### src/rtl/precision_press_ctrl.sv
// Precision Button Press game controller: sweeps one lit LED across N_LEDS
// outputs and judges button presses against a switch-selected target.
module precision_press_ctrl #(
  parameter int N_LEDS         = 8,
  parameter int TICK_DIV       = 8,
  parameter int BOUNCE         = 0,
  parameter int LIVES          = 3,
  parameter int MAX_LEVEL      = 3,
  parameter int HITS_PER_LEVEL = 4,
  parameter int SCORE_W        = 8
) (
  input  logic                             CLK,
  input  logic                             RST_N,
  input  logic                             BTN,
  input  logic [N_LEDS-1:0]                SW,
  output logic [N_LEDS-1:0]                LEDS,
  output logic                             HIT,
  output logic                             MISS,
  output logic [SCORE_W-1:0]               SCORE,
  output logic [$clog2(MAX_LEVEL+1)-1:0]   LEVEL,
  output logic [$clog2(LIVES+1)-1:0]       LIVES_LEFT,
  output logic                             GAME_OVER
);

  localparam int LW  = $clog2(MAX_LEVEL + 1);
  localparam int LVW = $clog2(LIVES + 1);
  localparam int TW  = $clog2(TICK_DIV);
  localparam int HW  = $clog2(HITS_PER_LEVEL + 1);

  localparam logic [TW-1:0]     TICK_LAST  = TW'(TICK_DIV - 1);
  localparam logic [LW-1:0]     LEVEL_TOP  = LW'(MAX_LEVEL);
  localparam logic [LVW-1:0]    LIVES_INIT = LVW'(LIVES);
  localparam logic [HW-1:0]     HITS_LAST  = HW'(HITS_PER_LEVEL - 1);
  localparam logic [N_LEDS-1:0] LED_MSB    = {1'b1, {(N_LEDS-1){1'b0}}};

  typedef enum logic [1:0] {IDLE, SWEEP, RESULT, OVER} state_t;

  state_t            state, state_next;
  logic              btn_meta, btn_sync, btn_prev;
  logic              press;
  logic [N_LEDS-1:0] target;
  logic [TW-1:0]     tick;
  logic [HW-1:0]     hits;
  logic              dir_up;
  logic              start;
  logic              is_hit;
  logic              step_due;
  logic              result_done;
  logic [N_LEDS-1:0] step_leds;
  logic              step_dir;

  always_ff @(posedge CLK or negedge RST_N) begin
    if (!RST_N) begin
      btn_meta <= 1'b0;
      btn_sync <= 1'b0;
      btn_prev <= 1'b0;
    end else begin
      btn_meta <= BTN;
      btn_sync <= btn_meta;
      btn_prev <= btn_sync;
    end
  end

  assign press = btn_sync & ~btn_prev;

  // (TICK_DIV >> LEVEL) - 1 equals (TICK_DIV - 1) >> LEVEL for a power-of-two TICK_DIV
  assign step_due    = (tick == (TICK_LAST >> LEVEL));
  assign result_done = (tick == TICK_LAST);
  assign is_hit      = |(LEDS & target);
  assign GAME_OVER   = (state == OVER);

  always_comb begin
    step_leds = LEDS >> 1;
    step_dir  = dir_up;
    if (BOUNCE == 0) begin
      if (LEDS[0]) step_leds = LED_MSB;
    end else if (dir_up) begin
      if (LEDS[N_LEDS-1]) step_dir = 1'b0;
      else                step_leds = LEDS << 1;
    end else if (LEDS[0]) begin
      step_leds = LEDS << 1;
      step_dir  = 1'b1;
    end
  end

  always_ff @(posedge CLK or negedge RST_N) begin
    if (!RST_N) state <= IDLE;
    else        state <= state_next;
  end

  always_comb begin
    state_next = state;
    start      = 1'b0;
    unique case (state)
      IDLE: begin
        if (press && $onehot(SW)) begin
          state_next = SWEEP;
          start      = 1'b1;
        end
      end
      SWEEP:  if (press) state_next = RESULT;
      RESULT: if (result_done) state_next = (LIVES_LEFT == '0) ? OVER : SWEEP;
      OVER:   if (press) state_next = IDLE;
      default: state_next = IDLE;
    endcase
  end

  always_ff @(posedge CLK or negedge RST_N) begin
    if (!RST_N) begin
      LEDS       <= '0;
      HIT        <= 1'b0;
      MISS       <= 1'b0;
      SCORE      <= '0;
      LEVEL      <= '0;
      LIVES_LEFT <= LIVES_INIT;
      target     <= '0;
      tick       <= '0;
      hits       <= '0;
      dir_up     <= 1'b0;
    end else begin
      HIT  <= 1'b0;
      MISS <= 1'b0;
      unique case (state)
        IDLE: begin
          // LEDS is registered, so the target preview lags SW by one clock
          LEDS   <= SW;
          tick   <= '0;
          dir_up <= 1'b0;
          if (start) begin
            target     <= SW;
            SCORE      <= '0;
            LEVEL      <= '0;
            hits       <= '0;
            LIVES_LEFT <= LIVES_INIT;
            LEDS       <= LED_MSB;
          end
        end
        SWEEP: begin
          if (press) begin
            tick <= '0;
            if (is_hit) begin
              HIT  <= 1'b1;
              LEDS <= '1;
              if (SCORE != '1) SCORE <= SCORE + SCORE_W'(1);
              if (hits == HITS_LAST) begin
                hits <= '0;
                if (LEVEL != LEVEL_TOP) LEVEL <= LEVEL + LW'(1);
              end else begin
                hits <= hits + HW'(1);
              end
            end else begin
              MISS       <= 1'b1;
              LEDS       <= '0;
              LIVES_LEFT <= LIVES_LEFT - LVW'(1);
            end
          end else if (step_due) begin
            tick   <= '0;
            LEDS   <= step_leds;
            dir_up <= step_dir;
          end else begin
            tick <= tick + TW'(1);
          end
        end
        RESULT: begin
          if (result_done) begin
            tick   <= '0;
            dir_up <= 1'b0;
            LEDS   <= (LIVES_LEFT == '0) ? '0 : LED_MSB;
          end else begin
            tick <= tick + TW'(1);
          end
        end
        OVER: LEDS <= '0;
        default: LEDS <= '0;
      endcase
    end
  end

endmodule

### config.mk
export PLATFORM = asap7
export DESIGN_NAME = precision_press_ctrl
export DESIGN_NICKNAME = d
export VERILOG_FILES = /design/src/rtl/precision_press_ctrl.sv
export SDC_FILE = /design/constraint.sdc
export NUM_CORES = 1
export LEC_CHECK = 0
export BUFFER_PORTS_ARGS = -buffer_cell BUFx2_ASAP7_75t_R
export CORE_ASPECT_RATIO = 1.75
export CORE_UTILIZATION = 30
export CORNER = WC
export CTS_CLUSTER_SIZE = 10
export DETAILED_ROUTE_END_ITERATION = 16
export GPL_ROUTABILITY_DRIVEN = 0
export PLACE_DENSITY_LB_ADDON = 0.3
export SYNTH_ARGS = -nofsm -noshare
export SYNTH_HDL_FRONTEND = slang
export SYNTH_SLANG_ARGS = --single-unit
### constraint.sdc
# times in ps, capacitances in fF
create_clock -name CLK -period 653 [get_ports CLK]
set_input_delay 65.3 -clock CLK [delete_from_list [all_inputs] [get_ports CLK]]
set_output_delay 65.3 -clock CLK [all_outputs]
set_load 2 [all_outputs]
[After elaboration in Yosys (flattened, before gate mapping)]
Cells that the tools add are included.
Operators by class
  divide/modulo/power cells: 0
  reductions and logical operators: 13
  bitwise gates (word level): 3
  equality and inequality tests: 20
  add/subtract/negate cells: 12
  shift operators: 1
  magnitude comparators: 0
  mux-type cells: 46
  multipliers: 0
Operator list (number)
  $mux 8: 11
  $pmux 8 s4: 1
  $mux 2: 13
  $mux 3: 7
  $ne 2x2->1 const B: 10
  $pmux 8 s2: 1
  $reduce_and 4->1: 3
  $pmux 3 s3: 1
  $add 1x1->2: 4
  $add 8x1->8 const B: 1
  $and 8x8->8: 1
  $mux 1: 8
  $ne 8x8->1 const B: 1
  $pmux 2 s2: 2
  $pmux 2 s4: 1
  $reduce_or 8->1: 1
  $add 2x2->3: 2
  $add 3x1->3 const B: 2
  $pmux 3 s2: 1
  $reduce_and 6->1: 1
  $reduce_and 5->1: 1
  $add 3x3->4: 1
  $eq 2x2->1 const B: 2
  $eq 4x1->1 const B: 1
  16 further kinds: 18
Storage, ports and cells
  memories kept: 0
  latch bits: 0
  input bits: 11
  register bits after elaboration: 41
  memory bits (writable): 0
  word-level logic and storage cells: 108
  memory bits (read-only): 0

[Depth between registers and ports, before layout]
Gate-level depths: netlist of the first run.
  depth in word-level cells: 9
  mapped depth: 8
  gate-level depth less buffers: 6

[Least setup slack after synthesis of the first run]
Ideal clock, no wire load.
  kind: register -> register
  from: register SCORE[0]
  to: register SCORE[5]
  setup slack: 148.3 ps
  library setup time: 33.0 ps
  buffers on the path: 1
  data arrival time: 471.7 ps
  cell stages (with the launch flop): 8
  path through: DFFASRHQNx1 -> OR4x1 -> OR3x1 -> OR4x2 -> NAND3x2 -> OR3x1 -> AO32x1 -> BUFx3
On the way
  word-level cells in the longest chain between the ends: 5
  elaborated cells on any way between the ends: 8
RTL lines
  start: declaration: RTL line 19  | output logic [SCORE_W-1:0] SCORE,
  start signal: assignment: RTL line 144  | if (SCORE != '1) SCORE <= SCORE + SCORE_W'(1);
  $add 8x1->8: RTL line 144
  $mux 8: RTL line 144
  $mux 8: RTL line 141  | if (is_hit) begin
  $mux 8: RTL line 139  | if (press) begin
  $pmux 8 s2: RTL line 123  | unique case (state)
Parallel ways exist; a longest one is shown, timed or not. The select of a mux whose other input is x is not followed.
A chain may end at the register's enable or synchronous reset.

[Worst setup path after layout of the first run]
  from: register SCORE[0]
  to: register SCORE[1]
Same word-level chain as after synthesis.

==> summary.txt, run 1 <==
Synthesis
  • Register area share after synthesis: 44.2%
  • Most used flip-flop cell after synthesis: DFFASRHQNx1_ASAP7_75t_R
  • Synth async-reset ratio: 100%
  • Mean Syn Cell Area: 0.144 sq um
  • Number of synthesized register bits: 41
  • Mapped Area: between 30 and 40 sq um
  • Number of unique standard cell types used by synthesis: 37
  • Post-synthesis instance total: 245
  • Yosys synthesis warning count: 1

Setup path
  • Startpoint of the most critical setup path: SCORE[0]$_DFFE_PN0P_
  • Type of element launching the critical path: flip-flop
  • CP arrival: 566 ps
  • Worst reg2reg path startpoint: SCORE[0]$_DFFE_PN0P_
  • Register-to-register setup slack: around 140 ps
  • Count of cells along the worst register-to-register path: 6
  • Required arrival time at the worst endpoint: ~700 ps
  • Capture point of the worst path: SCORE[1]$_DFFE_PN0P_
  • Type of destination of the critical path: flip-flop
  • Worst R2R End: SCORE[1]$_DFFE_PN0P_
  • Max FO, Critical Path: 8
  • Crit Path Category: flip-flop to flip-flop

STA
  • Relative max-transition margin: 41.6%
  • Final hold violation count: 0
  • RSZ-0062 raised after global routing: no
  • Setup violation total in the final timing report: 0
  • Sum Neg Setup Slack: 0 ps
  • Total count of max-transition violations in the final report: 0
  • Setup Skew: 4.76 ps
  • Period minus WS final: slightly above 500 ps
  • Transition at the pin with the smallest max-transition slack: 187 ps
  • Fraction of the cycle the final worst path needs: just under 80%
  • Smallest hold slack: 3.75 ps
  • Achievable Freq: 1950 MHz

Run
  • Number of max-cap violations: 0

Layout
  • Fraction of layout cells with a size suffix above 1: 28.0%
  • Inserted Diodes: 0
  • Synth-to-layout area growth: 21.5%
  • Most frequent cells in the layout: DFFASRHQNx1_ASAP7_75t_R (41), TIEHIx1_ASAP7_75t_R (41), BUFx2_ASAP7_75t_R (37)
  • Number of nets in the layout: 328

Floorplan
  • Starting Density: 30.7%
  • Num rows: 52
  • Chip width: 10.2 um
  • Ports: 34
  • Core box area: 114 sq um
  • Overall die height: 16.3 um
  • Overall die area: approximately 170 sq um

Pwr
  • Static Leak: roughly 0.38 uW
  • Worst vdd rail ir drop: around 1300 uV
  • Power density relative to cell area: 6620 nW/um^2

Drt
  • Detail Route Antenna Nets: 0
  • Final routed wire length divided by cell count: 1.83 um
  • Violation count after the first detailed-routing iteration: 43
  • Detailed-route via count: 2500
  • TritonRoute pass-1 iters: 3
  • Routed Wire Length: 772 um
  • Residual DRC: 0
  • Via density per instance: 5.92

Global routing
  • Aggregate global routing overflow: 0
  • Maximum number of pins on one net before global-route repair: 29
  • Global-route wire length before repair: around 1200 um
  • Via count of the first global-routing pass: approximately 2400
  • Overall global routing resource usage: 6.02%

Min path
  • Tightest Hold Check Type: input pin to async pin

Place
  • Number of buffers inserted by port buffering: 33
  • Detail Placement HPWL: slightly below 600 um

Run status
  • Run status: completed

Clocking
  • Number of gates given a new drive strength after cts: 0
  • Root buffer cell: BUFx4_ASAP7_75t_R
  • Clk sink count: 41
  • Level count of the clock H-tree: 2
  • Clock Latency Late Sink: 82 ps
  • Total clock buffers created by CTS: 5
  • Max clock buf depth: 2
  • Clock tree from TritonCTS: done
  • CTS clk-pin slew, worst paths: 37 ps
-- power by group --
group,internal (uW),total [uW],leakage (uW),switching (uW)
sequential,77.4,105,0.0999,27.8
clock,23.9,43.4,0.0191,19.5
combinational,66.2,134,0.258,67.9
-- how the worst min path moves through the flow --
| stage | end | slack (ps) |
|---|---|---|
| finish | target[1]$_DFFE_PN0P_ | 4 |
| global route | btn_meta$_DFF_PN0_ | 0.02 |
| CTS | btn_meta$_DFF_PN0_ | 3 |
| detailed placement | btn_sync$_DFF_PN0_ | 69 |
| global placement | btn_sync$_DFF_PN0_ | 69 |
| floorplan | LIVES_LEFT[0]$_DFFE_PN1P_ | 22 |
-- logic make-up (layout without fill, tap and decap cells) --
group,after synthesis,count (layout),share of synthesized area (%)
xor gates and xnor gates,7,7,3.19
buffers and inverters,45,78,7.08
AOI/OAI and AO/OA,71,71,23.5
other,1,41,0.124
DFF,41,41,44.2
and+or+nand+nor,80,80,22.0
-- timing repair --
item,in CTS,in global routing
endpoints found under the hold margin,1,0
setup buffers,0,0
hold buffers,1,0
-- per-layer routing --
metal / track usage [%] / routed length [um] / part of all wire (%) / vias to the layer above
M2: 11.4 / 270 / 35 / 1433
M5: 2.09 / 24 / 3.1 / 0
M1: - / - / - / 945
M3: 13.9 / 439 / 57 / 99
M7: 0 / 0 / 0 / -
M4: 1.46 / 38 / 4.9 / 23
M6: 0 / 0 / 0 / 0
-- sequential cells by signal, summed over array words and instances (netlist names) --
name        flops
target          8
SCORE           8
state           2
tick            3
LEVEL           2
btn_prev        1
LIVES_LEFT      2
MISS            1
LEDS            8
HIT             1
hits            3
btn_sync        1
btn_meta        1
-- cells in the mapped netlist (4+ instances only) --
master	instances	area, sq um
DFFASRHQNx1_ASAP7_75t_R	41	15.5
INVx1_ASAP7_75t_R	32	1.40
NAND2x1_ASAP7_75t_R	25	2.19
AO21x1_ASAP7_75t_R	14	1.22
OAI21x1_ASAP7_75t_R	13	1.52
OR3x1_ASAP7_75t_R	13	1.14
OA21x2_ASAP7_75t_R	12	1.22
AND3x1_ASAP7_75t_R	9	0.787
AO22x1_ASAP7_75t_R	8	1.05
BUFx2_ASAP7_75t_R	8	0.583
NOR2x1_ASAP7_75t_R	7	0.612
AND2x2_ASAP7_75t_R	6	0.525
OA22x2_ASAP7_75t_R	6	0.875
AND4x1_ASAP7_75t_R	5	0.510
OA211x2_ASAP7_75t_R	5	0.583
XNOR2x2_ASAP7_75t_R	5	0.802
AOI21x1_ASAP7_75t_R	4	0.467
OR4x1_ASAP7_75t_R	4	0.408
-- critical path, cell delays in order (launching register included) --
cell and delay [ps]:
DFFASRHQNx1_ASAP7_75t_R 124, OR4x1_ASAP7_75t_R 88, OR3x1_ASAP7_75t_R 68, OR4x2_ASAP7_75t_R 84, NAND3x2_ASAP7_75t_R 46, AO21x1_ASAP7_75t_R 36
AO32x1_ASAP7_75t_R 37
-- layout make-up --
cell class              count  area [sq um]
clock buffers               8          1.06
multi-input cells         158          17.1
inverters                  33          1.50
tie cells                  41          1.79
fillers                   609          71.7
well taps                 104          3.03
flip-flops and latches     41          15.5
repair buffers             37          2.70
-- metrics by stage --
stage	util (%)	total power (uW)	setup WS, ps	instance area [sq um]	std cells
after global placement	36.3	241	144	41.6	413
after floorplan	-	216	148	36.9	285
after global routing	37.3	294	128	42.7	422
final	37.3	283	141	42.7	422
after CTS	37.3	285	143	42.7	422
after detailed placement	36.3	242	146	41.6	413
Power figures use the tool's default switching activity.
==> inputs of run 2 (changes only) <==
--- a/config.mk
+++ b/config.mk
@@ -5,6 +5,7 @@
 export SDC_FILE = /design/constraint.sdc
 export NUM_CORES = 1
 export LEC_CHECK = 0
+export ABC_AREA = 1
 export BUFFER_PORTS_ARGS = -buffer_cell BUFx2_ASAP7_75t_R
 export CORE_ASPECT_RATIO = 1.75
 export CORE_UTILIZATION = 30
==> constraint.sdc (replaced) <==
# times in ps, capacitances in fF
create_clock -name CLK -period 440 [get_ports CLK]
set_input_delay 44 -clock CLK [delete_from_list [all_inputs] [get_ports CLK]]
set_output_delay 44 -clock CLK [all_outputs]
set_load 2 [all_outputs]
==> run 2 against run 1 <==
Compared with the run above:
- register-to-register slack got worse by 130 ps
- cell count increased by 27%
- via count grew 14%
- critical path type unchanged
- largest cell class unchanged
==> summary.txt, run 2 <==
Run status
  • Run status: completed

Floorplan
  • Ports: 34
  • Num rows: 56
  • Chip width: 10.8 um
  • Core box area: 132 sq um
  • Starting Density: between 30 and 40%
  • Overall die area: around 190 sq um
  • Overall die height: 17.4 um

Synthesis
  • Synth async-reset ratio: 100%
  • Area fraction of the dominant cell type after synthesis: 38.2%
  • Area fraction in compound gates after synthesis: roughly a fifth
  • Simple-gate area share of the yosys netlist: about 29%
  • Number of synthesized register bits: approximately 40
  • Most frequent cell after synthesis: INVx1_ASAP7_75t_R
  • Mapped Area: 40.6 sq um
  • Largest cells by area after synthesis: DFFASRHQNx1_ASAP7_75t_R (38%), NAND2x1_ASAP7_75t_R (8.0%), OAI21x1_ASAP7_75t_R (5.5%)
  • Number of unique standard cell types used by synthesis: 35
  • Combinational family with the most area after synthesis: simple AND/OR/NAND/NOR gates
  • Top cells by count, synth: INVx1_ASAP7_75t_R (45), DFFASRHQNx1_ASAP7_75t_R (41), NAND2x1_ASAP7_75t_R (37)
  • Post-synthesis adder-cell area fraction: 0%
  • Mean Syn Cell Area: 0.136 sq um
  • Most used flip-flop cell after synthesis: DFFASRHQNx1_ASAP7_75t_R
  • Post-synthesis xor/xnor area fraction: 2.80%
  • Yosys synthesis warning count: 1
  • Post-synthesis instance total: 298
  • Cell taking the most area after synthesis: DFFASRHQNx1_ASAP7_75t_R
  • Register area share after synthesis: 38.2%

Setup path
  • Crit Path Category: flip-flop to flip-flop
  • Max FO, Critical Path: 13
  • Type of element launching the critical path: flip-flop
  • Startpoint of the most critical setup path: LEVEL[1]$_DFFE_PN0P_
  • Required arrival time at the worst endpoint: 495 ps
  • CP arrival: about 480 ps
  • Type of destination of the critical path: flip-flop
  • Worst reg2reg path startpoint: LEVEL[1]$_DFFE_PN0P_

Global routing
  • Maximum number of pins on one net before global-route repair: 22
  • Overall global routing resource usage: 5.70%
  • Global-route wire length before repair: about 1300 um
  • Via count of the first global-routing pass: between 2000 and 3000
  • Aggregate global routing overflow: 0

Place
  • Number of buffers inserted by port buffering: 33
  • Pre-CTS setup slack: -14.4 ps
  • Cells after DPL: 520
  • Detail Placement HPWL: 688 um
  • Total placed instance area: 50.6 sq um

Pwr
  • Worst vdd rail ir drop: 2310 uV
  • Power density relative to cell area: 8730 nW/um^2
  • Static Leak: around 0.5 uW

STA
  • Final hold violation count: 0
  • Setup violation total in the final timing report: 0
  • Period minus WS final: 426 ps
  • RSZ-0062 raised after global routing: yes
  • Fraction of the cycle the final worst path needs: 96.8%
  • Transition at the pin with the smallest max-transition slack: ~160 ps
  • Setup Skew: a little over 6 ps
  • Fin worst setup slack: 14.2 ps
  • Total count of max-transition violations in the final report: 0
  • Achievable Freq: roughly 2300 MHz
  • Relative max-transition margin: approximately 50%

Layout
  • Number of fill cells: roughly 730
  • Most common library cell in the layout ignoring fill and taps: BUFx2_ASAP7_75t_R
  • Number of nets in the layout: 434
  • Cell Count, Final, Fillers Out: 536
  • Post-Layout Inst Area: 52.4 sq um
  • Inserted Diodes: 0
  • Combined flip-flop and latch cell area: between 15 and 20 sq um
  • Area of combinational cells with multiple inputs: 21.3 sq um
  • Final Util: 39.6%
  • Synth-to-layout area growth: 28.9%
  • Fraction of layout cells with a size suffix above 1: 36.1%
  • Most frequent cells in the layout: BUFx2_ASAP7_75t_R (81), INVx1_ASAP7_75t_R (43), DFFASRHQNx1_ASAP7_75t_R (41), TIEHIx1_ASAP7_75t_R (41), NAND2x1_ASAP7_75t_R (36)
  • Largest regs: LEDS x8, SCORE x8, target x8

Clocking
  • CTS clk-pin slew, worst paths: 35 ps
  • Clk sink count: 41
  • Max clock buf depth: 2
  • Total clock buffers created by CTS: 5
  • Clock tree from TritonCTS: done
  • Clock Latency Late Sink: 83 ps
  • Root buffer cell: BUFx4_ASAP7_75t_R
  • Level count of the clock H-tree: 2

Drt
  • TritonRoute pass-1 iters: 2
  • Via density per instance: 5.31
  • Residual DRC: 0
  • Detail Route Antenna Nets: 0
  • Sum of M3 wire segment lengths after detailed routing: 492 um
  • Detailed-route via count: 2848
  • Post-route M2 wirelength: approximately 260 um
  • Routed Wire Length: slightly above 800 um
  • Final routed wire length divided by cell count: ~1.5 um
  • Violation count after the first detailed-routing iteration: 33
  • Routed length on M4: 38 um

Min path
  • Tightest Hold Check Type: input pin to flip-flop
  • Launch point of the worst hold path: BTN

Run
  • Number of max-cap violations: 0
[run 2: cells by family after synthesis]
| family | after synthesis |
|---|---|
| buffers and inverters | 68 |
| other | 1 |
| XOR/XNOR | 7 |
| AO/OA/AOI/OAI | 69 |
| AND/OR/NAND/NOR | 112 |
| flip-flops | 41 |
[run 2: stage by stage]
step	hold WS (ps)	total power (uW)	TNS, ps
CTS	0.0889	461	0
global placement	51.0	404	-81.9
floorplan	1.16	338	-34.6
global route	5.47	479	-29.5
finish	10.9	458	0
detailed placement	51.0	406	-122
[run 2: timing repair]
| item | 4_1_cts | 5_1_grt |
|---|---|---|
| resized for setup | 5 | 4 |
| hold buffers | 4 | 2 |
| setup buffers | 0 | 2 |
| endpoints found under the setup margin | 9 | 24 |
| hold endpoints to repair | 20 | 3 |
[run 2: area by class of cell]
cell class | instances | share of cell area, %
Sequential cell | 41 | 29.7
Clock inverter | 1 | 0.139
Tap cell | 112 | 6.23
Multi-Input combinational cell | 188 | 40.7
Clock buffer | 7 | 1.45
Inverter | 56 | 5.20
Timing Repair Buffer | 90 | 13.2
Tie cell | 41 | 3.42
[run 2: metal layers]
| metal | share of wire, % | global-route usage, % |
|---|---|---|
| M6 | 0 | 0 |
| M7 | 0 | 0 |
| M4 | 4.6 | 1.18 |
| M5 | 3.3 | 2.04 |
| M3 | 60 | 14.1 |
| M2 | 32 | 9.82 |
[run 2: power breakdown]
group          switching [uW]  internal [uW]
Combinational             153            120
Sequential               20.4            111
Clock                    29.0           24.5
[run 2: worst max-delay path, stage by stage, from the launching register on]
cell	delay, ps
DFFASRHQNx1_ASAP7_75t_R	112
BUFx3_ASAP7_75t_R	40
XNOR2x2_ASAP7_75t_R	52
NOR2x1_ASAP7_75t_R	18
AO21x2_ASAP7_75t_R	38
NAND2x2_ASAP7_75t_R	37
BUFx2_ASAP7_75t_R	48
AND2x2_ASAP7_75t_R	32
AOI21x1_ASAP7_75t_R	18
[run 2: path summary, 6_finish.rpt]
check                      slack [ps]  depth (start not counted)                   to
hold / removal                     11                          3   btn_meta$_DFF_PN0_
setup / recovery                   14                          8  LEDS[3]$_DFFE_PN0P_
setup reg to reg                   14                          8  LEDS[3]$_DFFE_PN0P_
hold reg to reg                    69                          1   btn_sync$_DFF_PN0_
min in group asynchronous          24                          3   btn_meta$_DFF_PN0_
max in group asynchronous         275                          4        HIT$_DFF_PN0_
==> inputs of run 3 (changes only) <==
--- a/config.mk
+++ b/config.mk
@@ -14,6 +14,7 @@
 export DETAILED_ROUTE_END_ITERATION = 16
 export GPL_ROUTABILITY_DRIVEN = 0
 export PLACE_DENSITY_LB_ADDON = 0.3
+export REMOVE_ABC_BUFFERS = 1
 export SYNTH_ARGS = -nofsm -noshare
 export SYNTH_HDL_FRONTEND = slang
 export SYNTH_SLANG_ARGS = --single-unit
==> run 3 against run 2 <==
Compared with the run above:
- the flow now finishes with violations (negative setup slack)
- register-to-register slack worse by 14 ps
- global-route usage rose by 0.11 points
- clock-buffer cell count increased by 1
- maximum frequency shrank 3.2%
- first-iteration DRC count grew 79%
- sequential share of layout area decreased by 0.76 points
- sequential power barely moved
- non-clock buffer count grew 8
- clock skew shrank 0.77 ps
==> summary.txt, run 3 (synthesized netlist as in run 2, its figures left out) <==
Clocking
  • Level count of the clock H-tree: 2
  • Root buffer cell: BUFx4_ASAP7_75t_R
  • CTS clk-pin slew, worst paths: 35 ps
  • Clock Latency Late Sink: 82 ps
  • Total clock buffers created by CTS: 5
  • Clock tree from TritonCTS: done
  • Max clock buf depth: 2
  • Clk sink count: 41

Drt
  • Routed Wire Length: 865 um
  • Detail Route Antenna Nets: 0
  • Final routed wire length divided by cell count: 1.58 um
  • Top Metal Used: M5
  • Sum of M3 wire segment lengths after detailed routing: 515 um
  • TritonRoute pass-1 iters: 2
  • Via density per instance: 5.37
  • Detailed-route via count: ~2900
  • Post-route M2 wirelength: around 290 um
  • Routed length on M4: 37 um
  • Residual DRC: 0
  • Violation count after the first detailed-routing iteration: just under 60

STA
  • Sum Neg Setup Slack: -0.0861 ps
  • Period minus WS final: about 440 ps
  • Transition at the pin with the smallest max-transition slack: 217 ps
  • Fraction of the cycle the final worst path needs: 100%
  • Relative max-transition margin: around a third
  • Fin worst setup slack: -0.0861 ps
  • Total count of max-transition violations in the final report: 0
  • Setup Skew: 5.30 ps
  • RSZ-0062 raised after global routing: yes
  • Final hold violation count: 0
  • Setup violation total in the final timing report: 1
  • Achievable Freq: 2270 MHz

Place
  • Detail Placement HPWL: 686 um
  • Number of buffers inserted by port buffering: 33
  • Pre-CTS setup slack: -6.07 ps
  • Total placed instance area: 50.1 sq um

Layout
  • Number of nets in the layout: 444
  • Synth-to-layout area growth: 32.3%
  • Fraction of layout cells with a size suffix above 1: 37.6%
  • Largest regs: LEDS x8, SCORE x8, target x8
  • Most common library cell in the layout ignoring fill and taps: BUFx2_ASAP7_75t_R
  • Inserted Diodes: 0
  • Post-Layout Inst Area: 53.8 sq um
  • Final Util: 40.7%
  • Most frequent cells in the layout: BUFx2_ASAP7_75t_R (83), INVx1_ASAP7_75t_R (43), DFFASRHQNx1_ASAP7_75t_R (41), TIEHIx1_ASAP7_75t_R (41), NAND2x1_ASAP7_75t_R (36)

Floorplan
  • Overall die height: 17.4 um
  • Overall die area: ~190 sq um
  • Ports: 34
  • Starting Density: 30.7%
  • Core box area: between 100 and 150 sq um
  • Chip width: about 11 um
  • Num rows: 56

Setup path
  • Required arrival time at the worst endpoint: 493 ps
  • CP arrival: 493 ps
  • Type of element launching the critical path: flip-flop
  • Crit Path Category: flip-flop to flip-flop
  • Type of destination of the critical path: flip-flop
  • Max FO, Critical Path: 5

Pwr
  • Worst vdd rail ir drop: between 1500 and 2000 uV
  • Power density relative to cell area: 9130 nW/um^2
  • Static Leak: 0.531 uW

Global routing
  • Global-route wire length before repair: 1370 um
  • Maximum number of pins on one net before global-route repair: 30
  • Overall global routing resource usage: roughly 5.8%
  • Via count of the first global-routing pass: 2824
  • Aggregate global routing overflow: 0

Min path
  • Tightest Hold Check Type: input pin to flip-flop

Run
  • Number of max-cap violations: 0

Run status
  • Violated checks: negative setup slack
  • Run status: finished, violations left
run 3: cell count changes in the layout (fill, tap and decap cells not counted), sizes merged:
cell,delta
INV,-1
NAND2,+1
NAND3,+1
BUF,+9
run 3: timing repair:
action | in CTS | in global routing
endpoints found under the hold margin | 22 | 1
setup buffers | 1 | 16
hold buffers | 5 | 1
endpoints found under the setup margin | 15 | 26
gates resized for setup | 3 | 12
pin swaps | 1 | 7
cloned | 0 | 2
run 3: metrics by stage:
stage / power, uW / instances / hold slack [ps]
after floorplan: 326 / 326 / 1.16
after CTS: 458 / 527 / 0.748
after global placement: 395 / 513 / 52.4
after global routing: 513 / 546 / 0.665
after detailed placement: 396 / 513 / 52.2
final: 491 / 546 / 3.98
run 3: power by group:
part | internal (uW) | total, uW | leakage (uW) | switching [uW]
Combinational | 135 | 299 | 0.424 | 164
Sequential | 111 | 131 | 0.0891 | 20.5
Clock | 32.6 | 60.3 | 0.0177 | 27.7
run 3: path summary, 6_finish.rpt:
path / start / to / slack [ps] / depth (start not counted)
worst min register to register: btn_meta$_DFF_PN0_ / btn_sync$_DFF_PN0_ / 68 / 1
max in group asynchronous: RST_N / state[1]$_DFFE_PN0P_ / 298 / 3
worst max register to register: LEDS[0]$_DFFE_PN0P_ / SCORE[0]$_DFFE_PN0P_ / -0.09 / 8
min in group asynchronous: RST_N / tick[0]$_DFFE_PN0P_ / 15 / 2
worst max-delay path: LEDS[0]$_DFFE_PN0P_ / SCORE[0]$_DFFE_PN0P_ / -0.09 / 8
worst min-delay path: SW[7] / target[7]$_DFFE_PN0P_ / 4 / 2
run 3: critical path: stages (launching register included):
cell,delay [ps]
DFFASRHQNx1_ASAP7_75t_R,99
INVx2_ASAP7_75t_R,18
AO22x2_ASAP7_75t_R,41
AO21x1_ASAP7_75t_R,38
NOR3x1_ASAP7_75t_R,44
AOI21x1_ASAP7_75t_R,52
NAND3x2_ASAP7_75t_R,59
NOR2x1_ASAP7_75t_R,35
OAI21x1_ASAP7_75t_R,22
run 3: area by class of cell:
type	count	area, sq um
tie	41	1.79
tap	112	3.27
fill	741	78.5
multi-input combinational	190	21.8
timing repair buffer	98	7.70
clock buffer	8	0.991
sequential	41	15.5
inverter	56	2.73
run 3: routing by layer:
layer,vias to the layer above,GRT usage (%)
M1,1182,-
M2,1653,10.9
M3,79,13.8
M4,19,1.42
M5,0,1.59
M6,0,0
M7,-,0
